## config.mk

```make
export PLATFORM = ihp-sg13g2
export DESIGN_NAME = regbank_wr_arb
export DESIGN_NICKNAME = d
export VERILOG_FILES = /design/src/rtl/regbank_wr_arb.sv
export SDC_FILE = /design/constraint.sdc
export NUM_CORES = 1
export LEC_CHECK = 0
export BUFFER_PORTS_ARGS = -buffer_cell sg13g2_buf_1
export CORE_MARGIN = 20
export CORE_UTILIZATION = 40
export DETAILED_ROUTE_END_ITERATION = 10
export PLACE_DENSITY = 0.58
export SYNTH_ARGS = -nofsm -noshare
export SYNTH_HDL_FRONTEND = slang
export SYNTH_SLANG_ARGS = --single-unit
```

## constraint.sdc

```tcl
create_clock -name clk_i -period 2.6 [get_ports clk_i]
set_input_delay 0.39 -clock clk_i [delete_from_list [all_inputs] [get_ports clk_i]]
set_output_delay 0.39 -clock clk_i [all_outputs]
set_load 0.01 [all_outputs]
```

## src/rtl/regbank_wr_arb.sv

```systemverilog
// Round-robin write arbiter owning a shared register bank.
// One granted requester commits per cycle; the bank is read combinationally.
module regbank_wr_arb #(
  parameter int unsigned NUM_REQ    = 4,
  parameter int unsigned DATA_WIDTH = 32,
  parameter int unsigned DEPTH      = 8,
  parameter int unsigned ADDR_WIDTH = $clog2(DEPTH)
) (
  input  logic                             clk_i,
  input  logic                             rst_n_i,
  input  logic [NUM_REQ-1:0]               req_i,
  input  logic [NUM_REQ*ADDR_WIDTH-1:0]    addr_i,
  input  logic [NUM_REQ*DATA_WIDTH-1:0]    dat_i,
  output logic [NUM_REQ-1:0]               gnt_o,
  input  logic                             freeze_i,
  input  logic [ADDR_WIDTH-1:0]            raddr_i,
  output logic [DATA_WIDTH-1:0]            rdat_o,
  output logic                             wr_vld_o,
  output logic [$clog2(NUM_REQ)-1:0]       wr_idx_o,
  output logic [ADDR_WIDTH-1:0]            wr_addr_o
);

  localparam int unsigned IdxWidth  = $clog2(NUM_REQ);
  localparam int unsigned CandWidth = IdxWidth + 1;

  logic [IdxWidth-1:0]   ptr_q, ptr_d;
  logic                  wr_vld_q;
  logic [IdxWidth-1:0]   wr_idx_q;
  logic [ADDR_WIDTH-1:0] wr_addr_q;
  logic [DATA_WIDTH-1:0] bank_q [DEPTH];

  logic                  gnt_vld;
  logic [IdxWidth-1:0]   gnt_idx;
  logic [CandWidth-1:0]  cand;
  logic [IdxWidth-1:0]   cand_idx;
  logic [ADDR_WIDTH-1:0] sel_addr;
  logic [DATA_WIDTH-1:0] sel_dat;

  // Scan requesters starting at ptr_q, wrapping modulo NUM_REQ; first hit wins.
  always_comb begin
    gnt_o    = '0;
    gnt_vld  = 1'b0;
    gnt_idx  = '0;
    cand     = '0;
    cand_idx = '0;
    if (rst_n_i && !freeze_i) begin
      for (int unsigned k = 0; k < NUM_REQ; k++) begin
        cand = {1'b0, ptr_q} + CandWidth'(k);
        if (cand >= CandWidth'(NUM_REQ)) begin
          cand = cand - CandWidth'(NUM_REQ);
        end
        cand_idx = cand[IdxWidth-1:0];
        if (!gnt_vld && req_i[cand_idx]) begin
          gnt_vld         = 1'b1;
          gnt_idx         = cand_idx;
          gnt_o[cand_idx] = 1'b1;
        end
      end
    end
  end

  always_comb begin
    sel_addr = addr_i[gnt_idx*ADDR_WIDTH +: ADDR_WIDTH];
    sel_dat  = dat_i[gnt_idx*DATA_WIDTH +: DATA_WIDTH];
    // Explicit wrap keeps non-power-of-two NUM_REQ in range.
    if (gnt_idx == IdxWidth'(NUM_REQ - 1)) begin
      ptr_d = '0;
    end else begin
      ptr_d = gnt_idx + 1'b1;
    end
  end

  always_ff @(posedge clk_i or negedge rst_n_i) begin
    if (!rst_n_i) begin
      ptr_q     <= '0;
      wr_vld_q  <= 1'b0;
      wr_idx_q  <= '0;
      wr_addr_q <= '0;
    end else begin
      wr_vld_q <= gnt_vld;
      if (gnt_vld) begin
        ptr_q     <= ptr_d;
        wr_idx_q  <= gnt_idx;
        wr_addr_q <= sel_addr;
      end
    end
  end

  always_ff @(posedge clk_i or negedge rst_n_i) begin
    if (!rst_n_i) begin
      for (int unsigned e = 0; e < DEPTH; e++) begin
        bank_q[e] <= '0;
      end
    end else if (gnt_vld) begin
      bank_q[sel_addr] <= sel_dat;
    end
  end

  assign rdat_o    = bank_q[raddr_i];
  assign wr_vld_o  = wr_vld_q;
  assign wr_idx_o  = wr_idx_q;
  assign wr_addr_o = wr_addr_q;

endmodule

```

==> results_dict.tcl, run 1 <==
set metrics [dict create \
    status "completed" \
    intPower_mw 12.5 \
    postCtsSetupBuffers 0 \
    numCtsBuffers 42 \
    cp.arrival_ns 2.54 \
    holdBufCountCts 0 \
    multi_input_area_sq_um 10300 \
    placed_area_sq_um 26000 \
    timing.rr.end "bank_q[159]" \
    areaGrowthSynthToFinish_pct 14.0 \
    grt_pass1_wl_um 72000 \
    hold_viol 0 \
    pwr-share-seq 0.578 \
    cts.sinks 264 \
    setup_viol 0 \
    metal4WireLength_um 358 \
    wl_metal3_um 21900 \
    grt_pass1_vias 9211 \
    worstReg2RegStart "ptr_q[0]" \
    drv_cap 0 \
    dieArea_sq_um 82800 \
    final_design_area_no_fill_sq_um 28000 \
    num_antenna_cells 0 \
    critPathCaptureType "flip-flop" \
    final_nets 1340 \
    track_usage 0.0763 \
    fin_crit_ns 2.36 \
    gr-usage-metal2 0.183 \
    p_clk_frac 0.242 \
    synth_fp_nets 1065 \
    slew_violations 0 \
    power_density_nw_per_um2 547 \
    wl_per_cell_um 40.6 \
    path_class "flip-flop to flip-flop" \
    fill_cells 3258 \
    holdPathStages 2 \
    syn_inst 915 \
    grt_max_degree 9 \
    dr.first_iter.drc_count 294 \
    io_buffers 191 \
    sw_frac_of_total 0.186 \
    ir_drop_mv 5.45 \
    stdcell_count 1195 \
    detailed_place_hpwl_um 36700 \
    worstHoldStart "wr_idx_o[1]" \
    tap_cells 0 \
    use_metal3 0.127 \
    antenna_found_initial 0 \
    clockBufferDepth 3 \
    die_h_um 288 \
    path_max_fanout 8 \
    min_period_over_period 0.907 \
    layout_setup_ws_ns 0.242 \
    drc 0 \
    p_total_mw 15.3 \
    initial_core_util 0.411 \
    hold_path_class "flip-flop to flip-flop" \
    slew_headroom 0.833 \
    use_metal4 0 \
    wl_um 48500 \
    placementRows 64 \
    synth.distinct_cells 28 \
    ios 192 \
    path_clk_slew_ns 0.03 \
    core_sq_um 59800 \
    pre_cts_slack_ns 0.0739 \
    required_ns 2.78 \
    final_antenna_net_count 0 \
    drtPass1Iterations 4 \
    leakage_nw 2200 \
    grt_overflow_total 0 \
    r2r_slack_ns 0.24 \
    cts-root-buf "buf_8" \
    cts_tree "done" \
    grt_busiest_layer "Metal2" \
    clock_skew_ns 0.00699 \
    synth_seq_cells 264 \
    vias 7968 \
    seq_area_sq_um 12900 \
    gp_congestion 0.520 \
    dp.cells 1146 \
    htreeDepth 3 \
    seq_area_frac_synth 0.526 \
    final_core_util 0.468 \
    drive_gt1_frac 0.0803 \
    syn-cell-area_sq_um 24600 \
    rsz0062_at_grt "false" \
    switching_power_mw 2.85 \
    worst_pin_slew_ns 0.419 \
    setup-tns-final_ns 0 \
    die_w_um 288 \
    whs_ns 0.293 \
    fmax_ghz 0.424 \
    synth.avg_cell_area_sq_um 26.8 \
    hold_end "wr_idx_o[1]" \
    wl_metal2_um 26300 \
    cts_resized 0 \
    ys_warn_count 1 \
    reg2regPathDepth 11 \
    combinationalPowerShare 0.180 \
    drv_fanout 0 \
    startpoint_type "flip-flop" \
    via_per_inst 6.67 \
    clock_latency_ns 0.30 \
]
-- power by group through the flow --
stage | clock network [mW] | registers, mW | logic [mW]
after detailed placement | 0 | 8.90 | 2.78
after CTS | 3.73 | 8.87 | 2.80
after global placement | 0 | 8.88 | 2.76
after floorplan | 0 | 8.64 | 2.21
after global routing | 3.87 | 9.01 | 3.01
final | 3.71 | 8.86 | 2.75
-- worst max path at each step --
stage	to	start	slack (ns)
global placement	bank_q[11]	req_i[1]	0.14
CTS	bank_q[159]	ptr_q[0]	0.23
finish	bank_q[159]	ptr_q[0]	0.24
floorplan	bank_q[64]	req_i[1]	0.67
detailed placement	bank_q[19]	req_i[1]	0.07
global route	bank_q[138]	ptr_q[0]	0.07
-- layer usage --
layer	part of all wire	vias to the layer above
Metal1	-	4197
Metal2	0.54	3726
Metal3	0.45	45
Metal4	0.0074	0
Metal5	0	-
-- kinds of logic after synthesis --
group           after synthesis  share of synthesized area
compound gates               28                     0.0121
buf+inv                     117                     0.0535
flops                       264                      0.526
mux                         454                      0.387
simple gates                 52                     0.0207
-- Yosys cell counts (all sizes together) --
| cell | instances | share of area |
|---|---|---|
| nand2b | 4 | 0.0015 |
| buf | 104 | 0.050 |
| a21o | 3 | 0.0016 |
| nor2 | 11 | 0.0032 |
| dfrbpq | 264 | 0.53 |
| mux2 | 390 | 0.29 |
| inv | 13 | 0.0030 |
| o21ai | 10 | 0.0037 |
| a21oi | 7 | 0.0026 |
| nand3 | 4 | 0.0015 |
| nand4 | 4 | 0.0018 |
| nand2 | 7 | 0.0021 |
| nand3b | 2 | 0.0010 |
| nor2b | 4 | 0.0015 |
| nor4 | 1 | 0.00044 |
| or3 | 1 | 0.00052 |
| a221oi | 5 | 0.0030 |
| and2 | 5 | 0.0019 |
| a22oi | 3 | 0.0013 |
| nor3 | 8 | 0.0047 |
| mux4 | 64 | 0.099 |
| and3 | 1 | 0.00052 |
-- registers in the layout (all words and copies together), names as in the netlist --
signal     cells
bank_q       256
ptr_q          2
wr_addr_o      3
wr_idx_o       2
wr_vld_o       1
-- layout make-up --
cell class | instances | share of cell area
clock buffer | 49 | 0.0724
inverter | 13 | 0.00266
multi-input combinational | 534 | 0.369
sequential | 264 | 0.462
timing repair buffer | 335 | 0.0945
-- critical path, stage by stage (launching register included) --
cell and delay (ns):
dfrbpq_1 0.24, buf_1 0.13, nand2b_1 0.12, nand3_1 0.09, and3_1 0.21, buf_1 0.18
mux2_1 0.20, a22oi_1 0.19, nand3b_1 0.12, buf_1 0.29, buf_1 0.25, mux2_1 0.20
-- cell usage in the layout, fill, tap and decap left out, drive strengths merged --
cell type,synthesis,final
nor3,8,8
mux4,64,64
nand4,4,4
inv,13,13
and3,1,1
nand2,7,7
nand3b,2,2
nand2b,4,4
mux2,390,390
nor2b,4,4
a22oi,3,3
a221oi,5,5
nor4,1,1
a21oi,7,7
nand3,4,4
nor2,11,11
o21ai,10,10
buf,104,384
and2,5,5
or3,1,1
dfrbpq,264,264
a21o,3,3
(Power assumes the default switching activity.)
==> run 2, diff against run 1 <==
- PLACE_DENSITY: 0.58 -> 0.57
==> run 2 against run 1 <==
Net effect:
- register-to-register slack improved by 0.14 ns
- largest cell class unchanged
- critical endpoint is now gnt_o[3]
- critical path depth is 3 lower
- combinational power hardly changed
- design area hardly changed
- clock power about the same
- routed wire length down 1.5%
- non-clock buffer count is 3 lower
- clock-buffer cell count unchanged
- maximum frequency increased by 5.5%
- die area is the same
==> results_dict.tcl, run 2 (same netlist as run 1, synthesis figures left out) <==
set metrics [dict create \
    htreeDepth 3 \
    r2r_slack_ns 0.38 \
    leakage_nw 2200 \
    clock_skew_ns 0.00813 \
    rsz0062_at_grt "false" \
    grt_pass1_wl_um 71600 \
    critPathCaptureType "primary output" \
    ios 192 \
    ir_drop_mv 16.3 \
    tap_cells 0 \
    fmax_ghz 0.447 \
    setup_viol 0 \
    required_ns 2.21 \
    drv_cap 0 \
    postCtsSetupBuffers 0 \
    drive_gt1_frac 0.0889 \
    wl_per_cell_um 40.1 \
    final_antenna_net_count 0 \
    cts_tree "done" \
    path_max_fanout 7 \
    cp.arrival_ns 1.84 \
    cts_resized 0 \
    wl_um 47800 \
    drv_fanout 0 \
    fin_crit_ns 2.23 \
    track_usage 0.0759 \
    holdBufCountCts 0 \
    areaGrowthSynthToFinish_pct 13.9 \
    path_class "flip-flop to primary output" \
    via_per_inst 6.68 \
    placementRows 64 \
    path_clk_slew_ns 0.03 \
    hold_path_class "flip-flop to flip-flop" \
    clock_latency_ns 0.31 \
    num_antenna_cells 0 \
    setup-tns-final_ns 0 \
    antenna_found_initial 0 \
    power_density_nw_per_um2 547 \
    cts.sinks 264 \
    grt_overflow_total 0 \
    startpoint_type "flip-flop" \
    grt_pass1_vias 9213 \
    slew_violations 0 \
    clockBufferDepth 3 \
    regMostFlops "bank_q" \
    cts-root-buf "buf_8" \
    min_period_over_period 0.859 \
    gp_congestion 0.523 \
    final_core_util 0.468 \
    hold_viol 0 \
    die_w_um 288 \
    drtPass1Iterations 4 \
    detailed_place_hpwl_um 36200 \
    slew_headroom 0.824 \
    numCtsBuffers 42 \
    final_nets 1337 \
    initial_core_util 0.411 \
    drc 0 \
    worst_pin_slew_ns 0.440 \
    dr.first_iter.drc_count 240 \
    io_buffers 191 \
    largest_register_ffs 256 \
    status "completed" \
    dieArea_sq_um 82800 \
    core_sq_um 59800 \
    vias 7965 \
    layout_commonest_cell "mux2_1" \
    layout_common_cells "mux2_1 (390), buf_1 (284), dfrbpq_1 (264)" \
    grt_max_degree 9 \
    die_h_um 288 \
]
-- run 2: cell count changes in the layout (fill, tap and decap cells not counted) --
cell and change:
buf_1 -13, buf_2 +12, buf_4 -2
-- run 2: layer usage --
metal,wire [um],track usage
Metal2,25200,0.177
Metal3,22400,0.131
Metal4,155,0
Metal5,0,0
-- run 2: power by group --
| group | total, mW | switching, mW | internal [mW] |
|---|---|---|---|
| clock | 3.72 | 1.24 | 2.48 |
| combinational | 2.74 | 0.940 | 1.80 |
| sequential | 8.83 | 0.643 | 8.19 |
-- run 2: final cells by class --
type	instances	area, sq um
clock buffer	49	2030
fill	3267	31800
sequential	264	12900
multi-input combinational	534	10300
timing repair buffer	332	2630
inverter	13	74.4
-- run 2: per-stage QoR --
step	total power, mW	area, sq um	hold slack, ns	setup slack [ns]	instances
finish	15.3	28000	0.295	0.365	1192
global route	15.9	28000	0.320	0.115	1192
CTS	15.4	28000	0.296	0.281	1192
detailed placement	11.7	26000	0.293	0.171	1143
global placement	11.6	26000	0.293	0.224	1143
floorplan	10.8	24600	0.296	0.667	915
-- run 2: final timing paths --
| kind | start | end | cells past startpoint |
|---|---|---|---|
| setup reg to reg | ptr_q[1] | bank_q[37] | 9 |
| min in group asynchronous | rst_n_i | bank_q[41] | 2 |
| setup / recovery | ptr_q[1] | gnt_o[3] | 8 |
| hold / removal | wr_idx_o[0] | wr_idx_o[0] | 2 |
| max in group asynchronous | rst_n_i | bank_q[245] | 7 |
| hold reg to reg | wr_idx_o[0] | wr_idx_o[0] | 2 |
-- run 2: worst max-delay path: stages, from the launching register on --
cell and delay [ns]:
dfrbpq_1 0.23, nand2b_1 0.17, nand3_1 0.09, nand3_1 0.24
nor2_1 0.23, buf_2 0.23, buf_1 0.16, and2_1 0.11
buf_1 0.09
==> run 3, diff against run 2 <==
- clock period: 2.6 -> 2.55 ns (I/O delays scaled with it)
==> run 3 against run 2 <==
Net effect:
- worst setup slack improved by 0.016 ns
- register-to-register slack barely moved
- sequential power grew 2%
- cell count fell by 0.17%
- sequential share of layout area is essentially flat
- critical path depth grew 2
- flip-flop and latch count did not move
- largest cell class unchanged
- via count is essentially flat
- die area stayed put
- core utilization hardly changed
==> results_dict.tcl, run 3 (same netlist as run 1, synthesis figures left out) <==
set metrics [dict create \
    status "completed" \
    drtPass1Iterations 4 \
    worst_pin_slew_ns 0.417 \
    stdcell_count 1190 \
    die_w_um 288 \
    slew_headroom 0.834 \
    grt_overflow_total 0 \
    cts_resized 0 \
    drv_fanout 0 \
    cp.arrival_ns 2.35 \
    setup_viol 0 \
    final_antenna_net_count 0 \
    track_usage 0.0759 \
    grt_pass1_wl_um 71600 \
    clock_latency_ns 0.31 \
    grt_max_degree 9 \
    crit_path_start "ptr_q[0]" \
    final_nets 1335 \
    core_sq_um 59800 \
    drive_gt1_frac 0.0891 \
    reg2regPathDepth 10 \
    path_clk_slew_ns 0.03 \
    required_ns 2.73 \
    layout_commonest_cell "mux2_1" \
    cts_tree "done" \
    leakage_nw 2200 \
    worstSetupPathDepth 10 \
    largest_register_ffs 256 \
    grt_pass1_vias 9184 \
    die_h_um 288 \
    wl_um 47800 \
    detailed_place_hpwl_um 36500 \
    path_class "flip-flop to flip-flop" \
    ios 192 \
    startpoint_type "flip-flop" \
    min_period_over_period 0.850 \
    fin_crit_ns 2.17 \
    fmax_ghz 0.461 \
    gp_congestion 0.522 \
    rsz0062_at_grt "false" \
    r2r_slack_ns 0.38 \
    io_buffers 191 \
    drc 0 \
    power_density_nw_per_um2 557 \
    dr.first_iter.drc_count 298 \
    tap_cells 0 \
    dp.cells 1141 \
    path_cells "buf_1 > and2_1 > a221oi_1 > and2_1 > and2_2 > a221oi_1 > buf_1 > nor3_2 > buf_2 > mux2_1" \
    slew_violations 0 \
    worstHoldStart "wr_idx_o[1]" \
    slowest_delay_ns 0.37 \
    cts.sinks 264 \
    clock_skew_ns 0.00653 \
    initial_core_util 0.411 \
    setup-tns-final_ns 0 \
    hold_viol 0 \
    vias 7963 \
    timing.rr.end "bank_q[53]" \
    path_max_fanout 8 \
    fill_cells 3263 \
    postCtsSetupBuffers 0 \
    clockBufferDepth 3 \
    antenna_found_initial 0 \
    via_per_inst 6.69 \
    hold_path_class "flip-flop to flip-flop" \
    regMostFlops "bank_q" \
    dieArea_sq_um 82800 \
    ir_drop_mv 7.40 \
    critPathCaptureType "flip-flop" \
    drv_cap 0 \
    layout_common_cells "mux2_1 (390), buf_1 (282), dfrbpq_1 (264)" \
    areaGrowthSynthToFinish_pct 13.8 \
    holdBufCountCts 0 \
    crit_buf_inv 3 \
    path_delay_family "simple AND/OR/NAND/NOR gates" \
    num_antenna_cells 0 \
    htreeDepth 3 \
    whs_ns 0.298 \
    cts-root-buf "buf_8" \
    endpoint "bank_q[53]" \
    layout_setup_ws_ns 0.381 \
    placementRows 64 \
    pre_cts_slack_ns 0.169 \
    numCtsBuffers 42 \
    worstReg2RegStart "ptr_q[0]" \
    wl_per_cell_um 40.2 \
    cp_slowest_cell "nor3_2" \
]
## run 3: cell count changes in the layout (fill, tap and decap cells not counted)
cell / previous run / this run
buf_1: 284 / 282
buf_4: 6 / 8
buf_2: 35 / 34
buf_8: 16 / 15
## run 3: layer usage
| metal | routed length, um | share of wire | global-route usage | vias up |
|---|---|---|---|---|
| Metal1 | - | - | - | 4196 |
| Metal2 | 25100 | 0.53 | 0.179 | 3729 |
| Metal3 | 22400 | 0.47 | 0.129 | 38 |
| Metal4 | 288 | 0.0060 | 0 | 0 |
| Metal5 | 0 | 0 | 0 | - |
## run 3: worst min-delay path by stage
stage                        endpoint  slack [ns]  depth (start not counted)
after floorplan           wr_idx_o[0]        0.30                          2
final                     wr_idx_o[1]        0.30                          2
after detailed placement  wr_idx_o[0]        0.29                          2
after global routing      bank_q[245]        0.32                          1
after global placement    wr_idx_o[1]        0.29                          2
after CTS                 wr_idx_o[0]        0.30                          2
## run 3: power by group
group	switching (mW)	total (mW)	internal, mW
clock	1.25	3.78	2.53
sequential	0.667	9.02	8.35
combinational	0.958	2.80	1.84
total	2.87	15.6	12.7
## run 3: layout make-up
cell class / instances / area (sq um) / share of cell area
Timing Repair Buffer: 330 / 2610 / 0.0934
Inverter: 13 / 74.4 / 0.00266
Clock buffer: 49 / 2030 / 0.0725
Multi-Input combinational cell: 534 / 10300 / 0.369
Sequential cell: 264 / 12900 / 0.462
## run 3: tightest hold or removal path, delay by kind of cell, from the launching register on
| kind | cells | cell delay (ns) |
|---|---|---|
| flip-flops | 1 | 0.17 |
| AO/OA/AOI/OAI | 1 | 0.05 |
| buffers and inverters | 1 | 0.03 |
## run 3: through the flow
| stage | total power, mW | util | area [sq um] |
|---|---|---|---|
| global placement | 11.9 | 0.434 | 25900 |
| finish | 15.6 | 0.468 | 28000 |
| detailed placement | 11.9 | 0.434 | 25900 |
| global route | 16.2 | 0.468 | 28000 |
| floorplan | 11.1 | - | 24600 |
| CTS | 15.7 | 0.468 | 28000 |
